**src/rtl/wb_gain_sched_pkg.sv**
```systemverilog
// ---------------------------------------------------------------------------
// wb_gain_sched_pkg : shared constants, FSM encoding and tag type (rev 1.0)
// ---------------------------------------------------------------------------
`default_nettype none

package wb_gain_sched_pkg;

  localparam int AVG_W  = 8;
  localparam int SUM_W  = 10;
  localparam int DEN_W  = 10;
  localparam int QUOT_W = 18;

  localparam logic [QUOT_W-1:0] UNITY_GAIN = 18'd256;
  localparam logic [QUOT_W-1:0] SAT_GAIN   = 18'h3FFFF;

  localparam logic TAG_B = 1'b0;
  localparam logic TAG_R = 1'b1;

  localparam logic [2:0] ST_IDLE    = 3'd0;
  localparam logic [2:0] ST_SUM     = 3'd1;
  localparam logic [2:0] ST_ISSUE_B = 3'd2;
  localparam logic [2:0] ST_ISSUE_R = 3'd3;
  localparam logic [2:0] ST_WAIT    = 3'd4;

  typedef struct packed {
    logic valid;
    logic id;
    logic zero;
  } tag_t;

endpackage

`default_nettype wire

```
**src/rtl/wb_tag_pipe.sv**
```systemverilog
// ---------------------------------------------------------------------------
// wb_tag_pipe : DIV_LAT-deep tag shift register tracking divider issues (rev 1.0)
// ---------------------------------------------------------------------------
`default_nettype none

module wb_tag_pipe
  import wb_gain_sched_pkg::*;
#(
  parameter int DIV_LAT = 8
) (
  input  logic clk,
  input  logic rst,
  input  tag_t tag_in,
  output tag_t tag_out
);

  tag_t stage [DIV_LAT];

  always_ff @(posedge clk) begin
    if (rst) begin
      for (int i = 0; i < DIV_LAT; i++) begin
        stage[i] <= '0;
      end
    end else begin
      stage[0] <= tag_in;
      for (int i = 1; i < DIV_LAT; i++) begin
        stage[i] <= stage[i-1];
      end
    end
  end

  assign tag_out = stage[DIV_LAT-1];

endmodule

`default_nettype wire

```
**src/rtl/wb_gain_sched.sv**
```systemverilog
// ---------------------------------------------------------------------------
// wb_gain_sched : white-balance gain sequencer sharing one pipelined divider (rev 1.0)
// ---------------------------------------------------------------------------
`default_nettype none

module wb_gain_sched
  import wb_gain_sched_pkg::*;
#(
  parameter int DIV_LAT = 8
) (
  input  logic              clk,
  input  logic              rst,
  input  logic              start,
  input  logic [AVG_W-1:0]  b_avg,
  input  logic [AVG_W-1:0]  g0_avg,
  input  logic [AVG_W-1:0]  g1_avg,
  input  logic [AVG_W-1:0]  r_avg,
  output logic              div_issue,
  output logic [QUOT_W-1:0] div_numer,
  output logic [DEN_W-1:0]  div_denom,
  input  logic [QUOT_W-1:0] div_quot,
  output logic [QUOT_W-1:0] bk,
  output logic [QUOT_W-1:0] rk,
  output logic              zero_b,
  output logic              zero_r,
  output logic              busy,
  output logic              done
);

  logic [2:0]        state;
  logic [2:0]        state_nxt;
  logic [AVG_W-1:0]  b_lat;
  logic [AVG_W-1:0]  g0_lat;
  logic [AVG_W-1:0]  g1_lat;
  logic [AVG_W-1:0]  r_lat;
  logic [SUM_W-1:0]  gsum;
  logic [AVG_W-1:0]  issue_avg;
  logic [QUOT_W-1:0] capture_val;
  tag_t              tag_in;
  tag_t              tag_out;

  always_comb begin
    state_nxt = state;
    case (state)
      ST_IDLE:    if (start) state_nxt = ST_SUM;
      ST_SUM:     state_nxt = ST_ISSUE_B;
      ST_ISSUE_B: state_nxt = ST_ISSUE_R;
      ST_ISSUE_R: state_nxt = ST_WAIT;
      ST_WAIT:    if (tag_out.valid && (tag_out.id == TAG_R)) state_nxt = ST_IDLE;
      default:    state_nxt = ST_IDLE;
    endcase
  end

  assign div_issue = (state == ST_ISSUE_B) || (state == ST_ISSUE_R);
  assign issue_avg = (state == ST_ISSUE_R) ? r_lat : b_lat;
  assign div_numer = div_issue ? {1'b0, gsum, 7'b0} : '0;
  assign div_denom = div_issue ? {2'b0, issue_avg} : '0;
  assign busy      = (state != ST_IDLE);

  always_comb begin
    tag_in = '0;
    if (div_issue) begin
      tag_in.valid = 1'b1;
      tag_in.id    = (state == ST_ISSUE_R) ? TAG_R : TAG_B;
      tag_in.zero  = (issue_avg == '0);
    end
  end

  wb_tag_pipe #(
    .DIV_LAT (DIV_LAT)
  ) u_tag_pipe (
    .clk     (clk),
    .rst     (rst),
    .tag_in  (tag_in),
    .tag_out (tag_out)
  );

  // A zero denominator never trusts the divider output; it saturates instead.
  assign capture_val = tag_out.zero ? SAT_GAIN : div_quot;

  always_ff @(posedge clk) begin
    if (rst) begin
      state  <= ST_IDLE;
      b_lat  <= '0;
      g0_lat <= '0;
      g1_lat <= '0;
      r_lat  <= '0;
      gsum   <= '0;
      bk     <= UNITY_GAIN;
      rk     <= UNITY_GAIN;
      zero_b <= 1'b0;
      zero_r <= 1'b0;
      done   <= 1'b0;
    end else begin
      state <= state_nxt;
      done  <= 1'b0;
      if ((state == ST_IDLE) && start) begin
        b_lat  <= b_avg;
        g0_lat <= g0_avg;
        g1_lat <= g1_avg;
        r_lat  <= r_avg;
      end
      if (state == ST_SUM) begin
        gsum <= {2'b0, g0_lat} + {2'b0, g1_lat};
      end
      if (tag_out.valid) begin
        if (tag_out.id == TAG_B) begin
          bk     <= capture_val;
          zero_b <= tag_out.zero;
        end else begin
          rk     <= capture_val;
          zero_r <= tag_out.zero;
          done   <= 1'b1;
        end
      end
    end
  end

endmodule

`default_nettype wire

```
**config.mk**
```make
export PLATFORM = asap7
export DESIGN_NAME = wb_gain_sched
export DESIGN_NICKNAME = d
export VERILOG_FILES = /design/src/rtl/wb_gain_sched_pkg.sv /design/src/rtl/wb_tag_pipe.sv /design/src/rtl/wb_gain_sched.sv
export SDC_FILE = /design/constraint.sdc
export NUM_CORES = 1
export LEC_CHECK = 0
export ABC_CLOCK_PERIOD_IN_PS = 270
export BUFFER_PORTS_ARGS = -buffer_cell BUFx4_ASAP7_75t_R
export CAP_MARGIN = 40
export CORE_ASPECT_RATIO = 0.9
export CORE_UTILIZATION = 40
export CORNER = TC
export DETAILED_ROUTE_END_ITERATION = 8
export GPL_ROUTABILITY_DRIVEN = 0
export PLACE_DENSITY_LB_ADDON = 0.25
export SLEW_MARGIN = 20
export SYNTH_ARGS = -nofsm -noshare
export SYNTH_HDL_FRONTEND = slang
export SYNTH_SLANG_ARGS = --single-unit
```
**constraint.sdc**
```tcl
# times in ps, capacitances in fF
create_clock -name clk -period 270 [get_ports clk]
set_input_delay 54 -clock clk [delete_from_list [all_inputs] [get_ports clk]]
set_output_delay 54 -clock clk [all_outputs]
set_load 10 [all_outputs]
```
# Yosys cells after proc, flatten, opt, wreduce, memory -nomap -nowiden
# Memory sizes are Yosys's and may differ from the RTL's.
# Index checks and enable logic that the tools add are counted.
# totals
reg_bits	84
ramBits	24
input_bits	53
out_inout_bits	69
word_cells	60
mem_count	1
# memory_table
name	depth	width	read_ports	rd_clocked_by_memory_dff	wr	line	source
u_tag_pipe.stage	8	3	8	0	8	wb_tag_pipe.sv:17	tag_t stage [DIV_LAT];
# classes
add_sub_neg	1
n_eq_ne	6
mux	21
n_bitwise	10
reduce_logical	10
# ops
operator	n
3-bit 2-to-1 mux	11
18-bit 2-to-1 mux	1
17-bit 2-to-1 mux	1
8-bit 2-to-1 mux	2
3-bit one-hot mux with 5 select lines	1
8-bit by 8-bit adder with 9-bit output	1
8-bit zero test	1
1-bit OR	8
3-bit by 2-bit equality test with 1-bit output, second input constant	2
2-bit AND reduction	3
1-bit 2-to-1 mux	5
2-bit != test, second input constant	2
3-bit by 1-bit equality test with 1-bit output, second input constant	1
3-bit equality test, second input constant	1
3-bit zero test	1
3-bit nonzero test	1
1-bit logical AND	2
1-bit NOT	2
2-bit OR reduction	1
1-bit logical OR	1

# Logic depth before layout (Yosys ltp)
# Gate-level depths: netlist of the first run.
# logic_depth
word_depth	5
depth_mapped	6
ltp_nobuf	6

# Hierarchy
# Synthesis of the first run repeated with hierarchy kept, for this count alone.
# hier_totals
hier_cells	510
hier_area_um2	68.176
# by_module_without_submodules
mod	n_inst	cells_per_inst	area_each_um2	seq_area_each_um2
wb_gain_sched	1	456	58.612	24.203
wb_tag_pipe	1	54	9.564	6.998

# Least setup slack after synthesis of the first run
# No wires, ideal clock.
# synth_path
path_kind	flip-flop to output port
from	reg state[1]
to	out div_denom[0]
arrival_time_ps	248.2
setup_slack_ps	-32.2
path_stages_with_launch	5
n_path_buf	0
cell_sequence	DFFHQNx1 -> INVx1 -> NAND2x1 -> INVx1 -> OA211x2
# synth_via
elab_chain_cells	3
elab_cells_between_ends	5
# synth_rtl
element	line	source
start, declared	wb_gain_sched.sv:30	logic [2:0] state;
start signal, assigned	wb_gain_sched.sv:95	state <= state_nxt;
3-bit by 2-bit equality test with 1-bit output	wb_gain_sched.sv:54	assign div_issue = (state == ST_ISSUE_B) || (state == ST_ISSUE_R);
1-bit logical OR (*)	wb_gain_sched.sv:54	
net div_issue	wb_gain_sched.sv:18	output logic div_issue,
8-bit 2-to-1 mux (*)	wb_gain_sched.sv:57	assign div_denom = div_issue ? {2'b0, issue_avg} : '0;
end, declared	wb_gain_sched.sv:20	output logic [DEN_W-1:0] div_denom,
# The timed path passes the listed nets; every way through them passes the cells marked *.

# Worst setup path in the final report of the first run
# layout_path
from	reg state[1]
to	out div_denom[5]
# layout_via
elab_chain_cells	3
elab_cells_between_ends	5
# layout_rtl
element	line
3-bit by 2-bit equality test with 1-bit output, on equally long branches	wb_gain_sched.sv:54, wb_gain_sched.sv:55
8-bit 2-to-1 mux or 1-bit logical OR (tied branches)	wb_gain_sched.sv:55, wb_gain_sched.sv:54
8-bit 2-to-1 mux (*)	wb_gain_sched.sv:57
# Every way passes the cells marked *; elsewhere a longest branch is shown, timed or not.

==> results.md, run 1 <==
- Share of layout cells above drive strength 1: 46.64%
- CTS max path bufs: 2
- Reg2Reg Depth: 8
- Finished Cell Area: 84.21 sq um
- CTS hold repair buffers: 0
- M4 Track Usage GR: 3.805%
- Core Region: 160.4 sq um
- H-tree levels: 3
- FP Rows: 44
- CTS clk-pin slew, worst paths: 31 ps
- Worst VDD drop: 0.004888 V
- Worst-path maximum fanout: 8
- Max_cap viols: 0
- Initial Utilization: 41.25%
- CTS Sinks: 107
- Top cells by area, synth: DFFHQNx1 (47%), OA211x2 (14%), NAND2x1 (5.2%), OR3x1 (5.2%), NOR2x1 (4.6%)
- Grt ovf: 0
- Worst r2r dst: g1_lat[6]$_SDFFE_PP0P_
- Post-synthesis instance total: 486
- Drt first-iter violations: 145
- Failing checks: setup timing
- Total Wirelength: 1323 microns
- Area delta synth->final: 27.28%
- Status: complete, but fails checks
- CP max-delay cell: DFFHQNx1
- HP Start: g0_avg[0]
- Slew Limit Fails: 0
- Reg2reg start: state[0]$_SDFFE_PP0P_
- Delay-heaviest family, CP: flip-flops
- CP required: 216 ps
- Hold path cells: 2
- Setup ws final: -46.29 ps
- Vias in the first global route: 4,360
- Number of synthesized register bits: 107
- Largest net degree at the start of global routing: 39
- HP Class: in -> reg
- Setup TNS: -740.4 ps
- # diodes: 0
- Vias per inst: 6.677
- RSZ-0062 raised after global routing: true
- PwrDens: 13,120 nW/um^2
- Die height: 14.20 microns
- Relative slew slack: 66.33%
- Chip width: 15.56 microns
- Post-DP HPWL: 970.9 microns
- Fmax: 3162 MHz
- GRT M2 Usage: 17.11%
- Cts bufs inserted: 9
- All-Layer GR Usage: 7.412%
- Later-pin clock latency in the skew report: 68 ps
- Reg2reg setup slack: -3 ps
- CP Launch Type: register
- Layer with the highest usage: M2
- Yosys warnings: 1
- Critical path cell sequence: INVx2, NAND2x1, INVx3, OA211x2, BUFx6f
- Post-Syn Area per Cell: 0.1361 sq um
- # fillers: 841
- DP Area: 79.08 sq um
- Total power: 1.105 mW
- Hold slack: 21.04 ps
- Mapped Area: 66.16 sq um
- Worst slack, placed: 1.709 ps
- Least-Margin Pin Slew: 107.7 ps
- Antenna Nets Post-Route: 0
- Worst path bufs/invs: 3
- Yosys top cell area share: 47.16%
- Area occupied by registers: 31.20 sq um
- Multi-input gate area: 29.32 sq um
- Clock Tree Root: BUFx4
- Sequential share of the synthesized area: 47.16%
- Leakage: 85.80 nW
- Final setup violation count: 40
- Die area: 220.9 sq um
- IO Pins: 122
- Arrival time at the worst endpoint: 262 ps
- Via count: 4,667
- Critical path class: reg -> out
- DRC violations left: 0
- Hold-critical path endpoint: g0_lat[0]$_SDFFE_PP0P_
- GR M3 Demand/Resource: 13.53%
- Nets: 660
- DR pass1 iterations: 4
- CTS tree: done
- Routed wire per std cell: 1.893 microns
- # port buffers: 110
- Fin crit period: 316.3 ps
- Critical Path Sink Type: output port
- Crit share post-route: 117.1%
- Area leader, netlist: DFFHQNx1
- Clk_skew: 4.711 ps
- Global-route wire length before repair: 2105 microns
- Crit-path max cell delay: 69 ps
- Fin. Hold Viols: 0
- Distinct cells, synth: 35
kinds of logic (layout without fill, tap and decap cells):
family / count (synthesis) / after routing / synth area share [%]
other cells: 1 / 11 / 0.06611
buf+inv: 101 / 216 / 8.836
flops: 107 / 107 / 47.16
compound gates: 114 / 114 / 20.16
simple gates: 147 / 147 / 19.96
xor+xnor: 11 / 11 / 2.710
fa+ha+maj: 5 / 5 / 1.102
routing by layer:
layer / routed length (microns) / vias up / share of wire [%]
M1: - / 1872 / -
M2: 555 / 2460 / 42
M3: 593 / 288 / 45
M4: 137 / 47 / 10
M5: 37 / 0 / 2.8
M6: 0 / 0 / 0
M7: 0 / - / 0
per-stage QoR:
| step | utilization (%) | std cells |
|---|---|---|
| floorplan | - | 496 |
| global placement | 49.31 | 670 |
| detailed placement | 49.31 | 670 |
| CTS | 52.06 | 696 |
| global route | 52.51 | 699 |
| finish | 52.51 | 699 |
cells in the mapped netlist:
cell and instances:
BUFx3 1, XOR2x2 5, OA221x2 1, OA222x2 1, AND5x1 1, AND4x2 1
BUFx2 39, NAND2x1 39, OR3x1 39, AOI211x1 3, OR4x1 3, NOR3x1 1
XNOR2x1 2, BUFx4f 2, NOR2x1 35, AO21x1 18, XNOR2x2 4, NAND2x2 1
MAJx2 4, AO221x2 1, TIELOx1 1, FAx1 1, OR5x1 2, DFFHQNx1 107
OA211x2 81, AOI221x1 1, BUFx6f 1, AND2x2 10, OR2x2 3, OA21x2 2
AOI21x1 2, OA22x2 4, AND3x1 8, AND4x1 4, INVx1 58
state kept, by name, summed over array words and instances (netlist names):
signal and count:
zero_b 1, zero_r 1, gsum 9, g1_lat 8
done 1, rk 18, g0_lat 8, state 3
u_tag_pipe.stage 24, b_lat 8, r_lat 8, bk 18
how the worst max path moves through the flow:
stage	start	end	depth (start not counted)
3_3_place_gp	state[2]$_SDFFE_PP0P_	busy	5
4_1_cts	state[2]$_SDFFE_PP0P_	div_denom[6]	5
5_1_grt	state[1]$_SDFFE_PP0P_	div_denom[1]	5
2_1_floorplan	state[1]$_SDFFE_PP0P_	div_denom[6]	4
3_5_place_dp	state[2]$_SDFFE_PP0P_	busy	5
6_report	state[1]$_SDFFE_PP0P_	div_denom[5]	5
worst reg2reg max path, delay by kind of cell, from the launching register on:
| family | cells | stage delay (ps) |
|---|---|---|
| AND/OR/NAND/NOR | 3 | 67 |
| buffers and inverters | 4 | 96 |
| flip-flops | 1 | 73 |
| AO/OA/AOI/OAI | 1 | 35 |
final cells by class:
class,instances,share of cell area (%)
Timing Repair Buffer,142,18.49
Tap cell,88,3.047
Inverter,58,3.134
Sequential cell,107,37.05
Clock buffer,14,2.649
Tie cell,11,0.5713
Clock inverter,2,0.2424
Multi-Input combinational cell,277,34.82
repair_timing:
item / 4_1_cts / 5_1_grt
cloned: 0 / 1
pin swaps: 6 / 4
setup endpoints to repair: 19 / 27
resized for setup: 47 / 9
setup buffers: 11 / 6
layout by cell type, fill, tap and decap left out, types with 5 or more instances in the layout:
cell type / count
AO21x1: 18
BUFx6f: 25
NOR2x1: 35
BUFx4: 100
AND3x1: 7
AND2x2: 10
XOR2x2: 5
DFFHQNx1: 107
OR3x1: 38
BUFx3: 22
TIELOx1: 11
OA211x2: 81
INVx1: 53
NAND2x1: 37
where the power goes:
part / switching [mW] / internal (mW)
Sequential: 0.0268 / 0.503
Combinational: 0.120 / 0.129
Clock: 0.158 / 0.167
Power figures use the tool's default switching activity.
==> inputs of run 2 (changes only) <==
--- a/config.mk
+++ b/config.mk
@@ -5,7 +5,7 @@
 export SDC_FILE = /design/constraint.sdc
 export NUM_CORES = 1
 export LEC_CHECK = 0
-export ABC_CLOCK_PERIOD_IN_PS = 270
+export ABC_CLOCK_PERIOD_IN_PS = 370
 export BUFFER_PORTS_ARGS = -buffer_cell BUFx4_ASAP7_75t_R
 export CAP_MARGIN = 40
 export CORE_ASPECT_RATIO = 0.9
==> constraint.sdc (replaced) <==
# times in ps, capacitances in fF
create_clock -name clk -period 370 [get_ports clk]
set_input_delay 74 -clock clk [delete_from_list [all_inputs] [get_ports clk]]
set_output_delay 74 -clock clk [all_outputs]
set_load 10 [all_outputs]
==> run 2 against run 1 <==
Compared with the run above:
- the flow now finishes without violations
- clock power decreased by 30%
- power fell by 30%
- wire length is 2.9% lower
- register-to-register slack better by 85 ps
- largest cell class unchanged
- cell area shrank 4.6%
- worst setup slack improved by 61 ps
- clock skew rose by 0.76 ps
- die area unchanged
- non-clock buffer count is 22 lower
==> results.md, run 2 (synthesis gave the netlist of run 1 again) <==
- Largest reg by FF count: u_tag_pipe.stage
- Fin. Hold Viols: 0
- Nets: 638
- P_int: 0.5537 mW
- Max_cap viols: 0
- CP required: 296 ps
- FP Rows: 44
- Cts bufs inserted: 9
- Most common cell after layout, fill and taps aside: BUFx4
- Chip width: 15.56 microns
- Combinational cell fraction of total power: 20.4%
- Via count: 4,576
- Die area: 220.9 sq um
- Net Switching: 0.2168 mW
- CTS hold repair buffers: 0
- Core Util, Final: 50.08%
- Area delta synth->final: 21.40%
- All-Layer GR Usage: 7.261%
- # diodes: 0
- Crit share post-route: 96.09%
- Largest net degree at the start of global routing: 42
- Final setup violation count: 0
- CTS tree: done
- Global-route wire length before repair: 2057 microns
- Most frequent cells in the layout: BUFx4 (119), DFFHQNx1 (106), OA211x2 (81), INVx1 (56)
- Die height: 14.20 microns
- CP Launch Type: register
- Critical Path Sink Type: output port
- Antenna Nets Post-Route: 0
- Setup TNS: 0 ps
- PwrDens: 9593 nW/um^2
- Clk_skew: 5.470 ps
- # port buffers: 110
- Routed wire per std cell: 1.897 microns
- Post-DP HPWL: 930.6 microns
- Drt first-iter violations: 100
- Vias in the first global route: 4,327
- Fmax: 2813 MHz
- IO Pins: 122
- Core Region: 160.4 sq um
- Fin crit period: 355.5 ps
- Critical path class: reg -> out
- Critical path cell sequence: BUFx3, AND3x1, INVx1, BUFx4
- Area occupied by registers: 31.22 sq um
- CP max-delay cell: DFFHQNx1
- Multi-input gate area: 29.07 sq um
- CTS clk-pin slew, worst paths: 32 ps
- Max reg flops: 24
- # fillers: 806
- Setup ws final: 14.47 ps
- Crit-path max cell delay: 68 ps
- Later-pin clock latency in the skew report: 69 ps
- DRC violations left: 0
- H-tree levels: 3
- Leakage: 77.56 nW
- Slew Limit Fails: 0
- CTS max path bufs: 2
- Reg2reg start: state[0]$_SDFFE_PP0P_
- Hold path cells: 2
- Worst Setup SP: state[0]$_SDFFE_PP0P_
- Reg power frac: 50.3%
- Switching Share: 28.13%
- Clk pwr share: 29.3%
- CTS Sinks: 107
- Share of layout cells above drive strength 1: 43.63%
- HP Class: in -> reg
- Reg2Reg Depth: 6
- Arrival time at the worst endpoint: 282 ps
- Vias per inst: 6.759
- Clock Tree Root: BUFx4
- HP Start: g1_avg[2]
- DR pass1 iterations: 4
- Biggest registers after layout: u_tag_pipe.stage: 24 flops, bk: 18 flops, rk: 18 flops
- Worst VDD drop: 0.002589 V
- Least-Margin Pin Slew: 137.5 ps
- Initial Utilization: 41.25%
- Worst-path maximum fanout: 19
- Grt ovf: 0
- Worst slack, placed: 62.60 ps
- Status: finished clean
- Relative slew slack: 57.02%
- Total Wirelength: 1284 microns
- RSZ-0062 raised after global routing: false
==> run 2: changes by cell type in the layout (fill, tap and decap cells not counted), moves of 2 or more <==
cell	before	now
BUFx6f	25	1
BUFx4f	3	1
NAND2x1	37	39
BUFx3	22	9
NAND2x2	3	1
INVx1	53	56
BUFx12f	2	0
BUFx4	100	119
==> run 2: per-stage QoR <==
step	hold WS [ps]	area, sq um	cells	total power [mW]
finish	39.33	80.32	677	0.7706
CTS	38.27	80.23	676	0.7734
detailed placement	49.12	77.86	659	0.5588
global placement	49.10	77.86	659	0.5577
floorplan	48.83	66.60	496	0.5286
global route	34.20	80.32	677	0.7907
==> run 2: worst max-delay path, delay by kind of cell (launching register included) <==
family	cells	cell delay [ps]
buf+inv	3	94
flops	1	68
simple gates	1	47
==> run 2: repair_timing <==
action,CTS,global route
setup buffers,1,1
resized for setup,2,0
endpoints found under the setup margin,17,1
==> run 2: power groups by stage <==
stage                     sequential [mW]  clock (mW)  combinational (mW)
after floorplan                     0.400           0               0.129
after global placement              0.403           0               0.155
after detailed placement            0.403           0               0.156
after CTS                           0.388       0.228               0.157
after global routing                0.389       0.237               0.164
final                               0.387       0.226               0.157
==> run 2: final cells by class <==
class,count,share of cell area (%)
Tap cell,88,3.195
Tie cell,11,0.5990
Timing Repair Buffer,120,15.14
Inverter,58,3.195
Sequential cell,107,38.86
Clock inverter,3,0.3449
Multi-Input combinational cell,277,36.20
Clock buffer,13,2.469
==> run 2: final timing paths <==
check                                            end  slack (ps)
setup / recovery                                busy          14
hold / removal                g1_lat[2]$_SDFFE_PP0P_          39
setup reg to reg              g0_lat[0]$_SDFFE_PP0P_          82
hold reg to reg   u_tag_pipe.stage[0][15]$_SDFF_PP0_          47
==> run 2: layer usage <==
| metal | wire length, microns | global-route usage, % | vias to the layer above |
|---|---|---|---|
| M2 | 552 | 17.14 | 2418 |
| M5 | 33 | 1.786 | 0 |
| M7 | 0 | 0 | - |
| M6 | 0 | 0 | 0 |
| M1 | - | - | 1828 |
| M3 | 560 | 12.94 | 286 |
| M4 | 138 | 3.734 | 44 |
==> inputs of run 3 (changes only) <==
--- a/config.mk
+++ b/config.mk
@@ -8,6 +8,8 @@
 export ABC_CLOCK_PERIOD_IN_PS = 370
 export BUFFER_PORTS_ARGS = -buffer_cell BUFx4_ASAP7_75t_R
 export CAP_MARGIN = 40
+export CELL_PAD_IN_SITES_DETAIL_PLACEMENT = 1
+export CELL_PAD_IN_SITES_GLOBAL_PLACEMENT = 1
 export CORE_ASPECT_RATIO = 0.9
 export CORE_UTILIZATION = 40
 export CORNER = TC
==> run 3 against run 2 <==
Compared with the run above:
- die area stayed put
- clock power is 28% lower
- hold slack worse by 4.9 ps
- combinational power hardly changed
- clock skew is 0.54 ps lower
- global-route usage is 0.46 points higher
- power is 8.0% lower
- sequential power hardly changed
- register-to-register slack better by 10 ps
- critical endpoint is now div_denom[0]
==> results.md, run 3 (synthesis gave the netlist of run 1 again) <==
- Delay-heaviest family, CP: buffers and inverters
- CTS clk-pin slew, worst paths: 27 ps
- Max_cap viols: 0
- CTS tree: done
- Worst r2r dst: gsum[6]$_SDFFE_PP0P_
- Die height: 14.20 microns
- Fin. Hold Viols: 0
- Clk_skew: 4.928 ps
- Hold path cells: 2
- Clock Tree Root: BUFx4
- Setup TNS: 0 ps
- Slew Limit Fails: 0
- Worst path bufs/invs: 3
- Share of layout cells above drive strength 1: 43.88%
- Total Wirelength: 1354 microns
- Reg2reg setup slack: 92 ps
- Most common cell after layout, fill and taps aside: BUFx4
- Global-route wire length before repair: 2181 microns
- Reg2Reg Depth: 6
- Total power: 0.7087 mW
- Hold-critical path endpoint: state[2]$_SDFFE_PP0P_
- H-tree levels: 3
- # diodes: 0
- Biggest registers after layout: u_tag_pipe.stage: 24 flops, bk: 18 flops, rk: 18 flops
- Drt first-iter violations: 107
- Critical path cell sequence: INVx2, NAND2x1, INVx1, OA211x2, BUFx4
- PwrDens: 8910 nW/um^2
- Worst VDD drop: 0.002199 V
- Status: finished clean
- Crit share post-route: 95.70%
- Largest net degree at the start of global routing: 54
- Initial Utilization: 41.25%
- Area delta synth->final: 20.23%
- Via count: 4,481
- Worst-path maximum fanout: 8
- Antenna Nets Post-Route: 0
- Routed wire per std cell: 2.003 microns
- Critical Path Sink Type: output port
- Largest reg by FF count: u_tag_pipe.stage
- Least-Margin Pin Slew: 144.6 ps
- Core Region: 160.4 sq um
- Crit-path max cell delay: 62 ps
- Hold slack: 34.40 ps
- Die area: 220.9 sq um
- HP Start: rst
- Vias in the first global route: 4,439
- Nets: 639
- Later-pin clock latency in the skew report: 67 ps
- HP Class: in -> reg
- Most frequent cells in the layout: BUFx4 (119), DFFHQNx1 (105), OA211x2 (81), INVx1 (55)
- FP Rows: 44
- DR pass1 iterations: 4
- Fin crit period: 354.1 ps
- CTS max path bufs: 2
- Critical path class: reg -> out
- Cts bufs inserted: 9
- Relative slew slack: 54.82%
- CP required: 296 ps
- Arrival time at the worst endpoint: 280 ps
- Chip width: 15.56 microns
- IO Pins: 122
- # port buffers: 110
- Leakage: 76.40 nW
- All-Layer GR Usage: 7.726%
- Vias per inst: 6.629
- CP max-delay cell: DFFHQNx1
- Max reg flops: 24
- RSZ-0062 raised after global routing: false
- Post-DP HPWL: 1016 microns
- DRC violations left: 0
- CP Launch Type: register
- Crit path depth: 5
- Fmax: 2824 MHz
- Grt ovf: 0
- CTS Sinks: 107
- Final setup violation count: 0
- Reg2reg start: g0_lat[0]$_SDFFE_PP0P_
## run 3: cell count changes in the layout (fill, tap and decap cells not counted), sizes merged
| cell | change |
|---|---|
| BUF | -2 |
| INV | +1 |
## run 3: worst max path at each step
| stage | startpoint | slack (ps) | to |
|---|---|---|---|
| after CTS | state[0]$_SDFFE_PP0P_ | 2 | div_denom[6] |
| after global placement | state[1]$_SDFFE_PP0P_ | 69 | div_denom[7] |
| final | state[1]$_SDFFE_PP0P_ | 16 | div_denom[0] |
| after floorplan | state[1]$_SDFFE_PP0P_ | 48 | div_denom[0] |
| after detailed placement | state[1]$_SDFFE_PP0P_ | 60 | div_denom[7] |
| after global routing | state[1]$_SDFFE_PP0P_ | 2 | div_denom[0] |
## run 3: area by class of cell
class                           count  area [sq um]
Sequential cell                   107         31.23
Inverter                           58         2.581
Clock inverter                      4        0.3353
Timing Repair Buffer              121         12.25
Tap cell                           88         2.566
Multi-Input combinational cell    277         29.07
Tie cell                           11        0.4811
Fill cell                        1057         80.83
Clock buffer                       10         1.035
## run 3: metal layers
metal / vias to the layer above / GRT usage [%] / routed length (microns)
M7: - / 0 / 0
M6: 0 / 0 / 0
M5: 0 / 1.843 / 37
M4: 46 / 3.946 / 115
M3: 200 / 14.54 / 614
M2: 2407 / 17.45 / 586
M1: 1828 / - / -
## run 3: report_power, final
part           switching (mW)  internal (mW)  leakage (nW)
combinational          0.0808         0.0765          51.0
clock                   0.109         0.0545          1.59
sequential             0.0204          0.368          23.8
## run 3: what timing repair did
action	CTS	global route
setup buffers	1	2
resized for setup	2	2
endpoints found under the setup margin	14	8
hold buffers	0	0
## run 3: stage by stage
| stage | std cells | setup WS, ps | instance area (sq um) | util, % |
|---|---|---|---|---|
| 2_1_floorplan | 496 | 47.77 | 66.60 | - |
| 3_3_place_gp | 659 | 69.32 | 77.86 | 48.55 |
| 3_5_place_dp | 659 | 59.95 | 77.86 | 48.55 |
| 4_1_cts | 674 | 1.521 | 79.34 | 49.47 |
| 5_1_grt | 676 | 1.583 | 79.55 | 49.60 |
| 6_report | 676 | 15.92 | 79.55 | 49.60 |
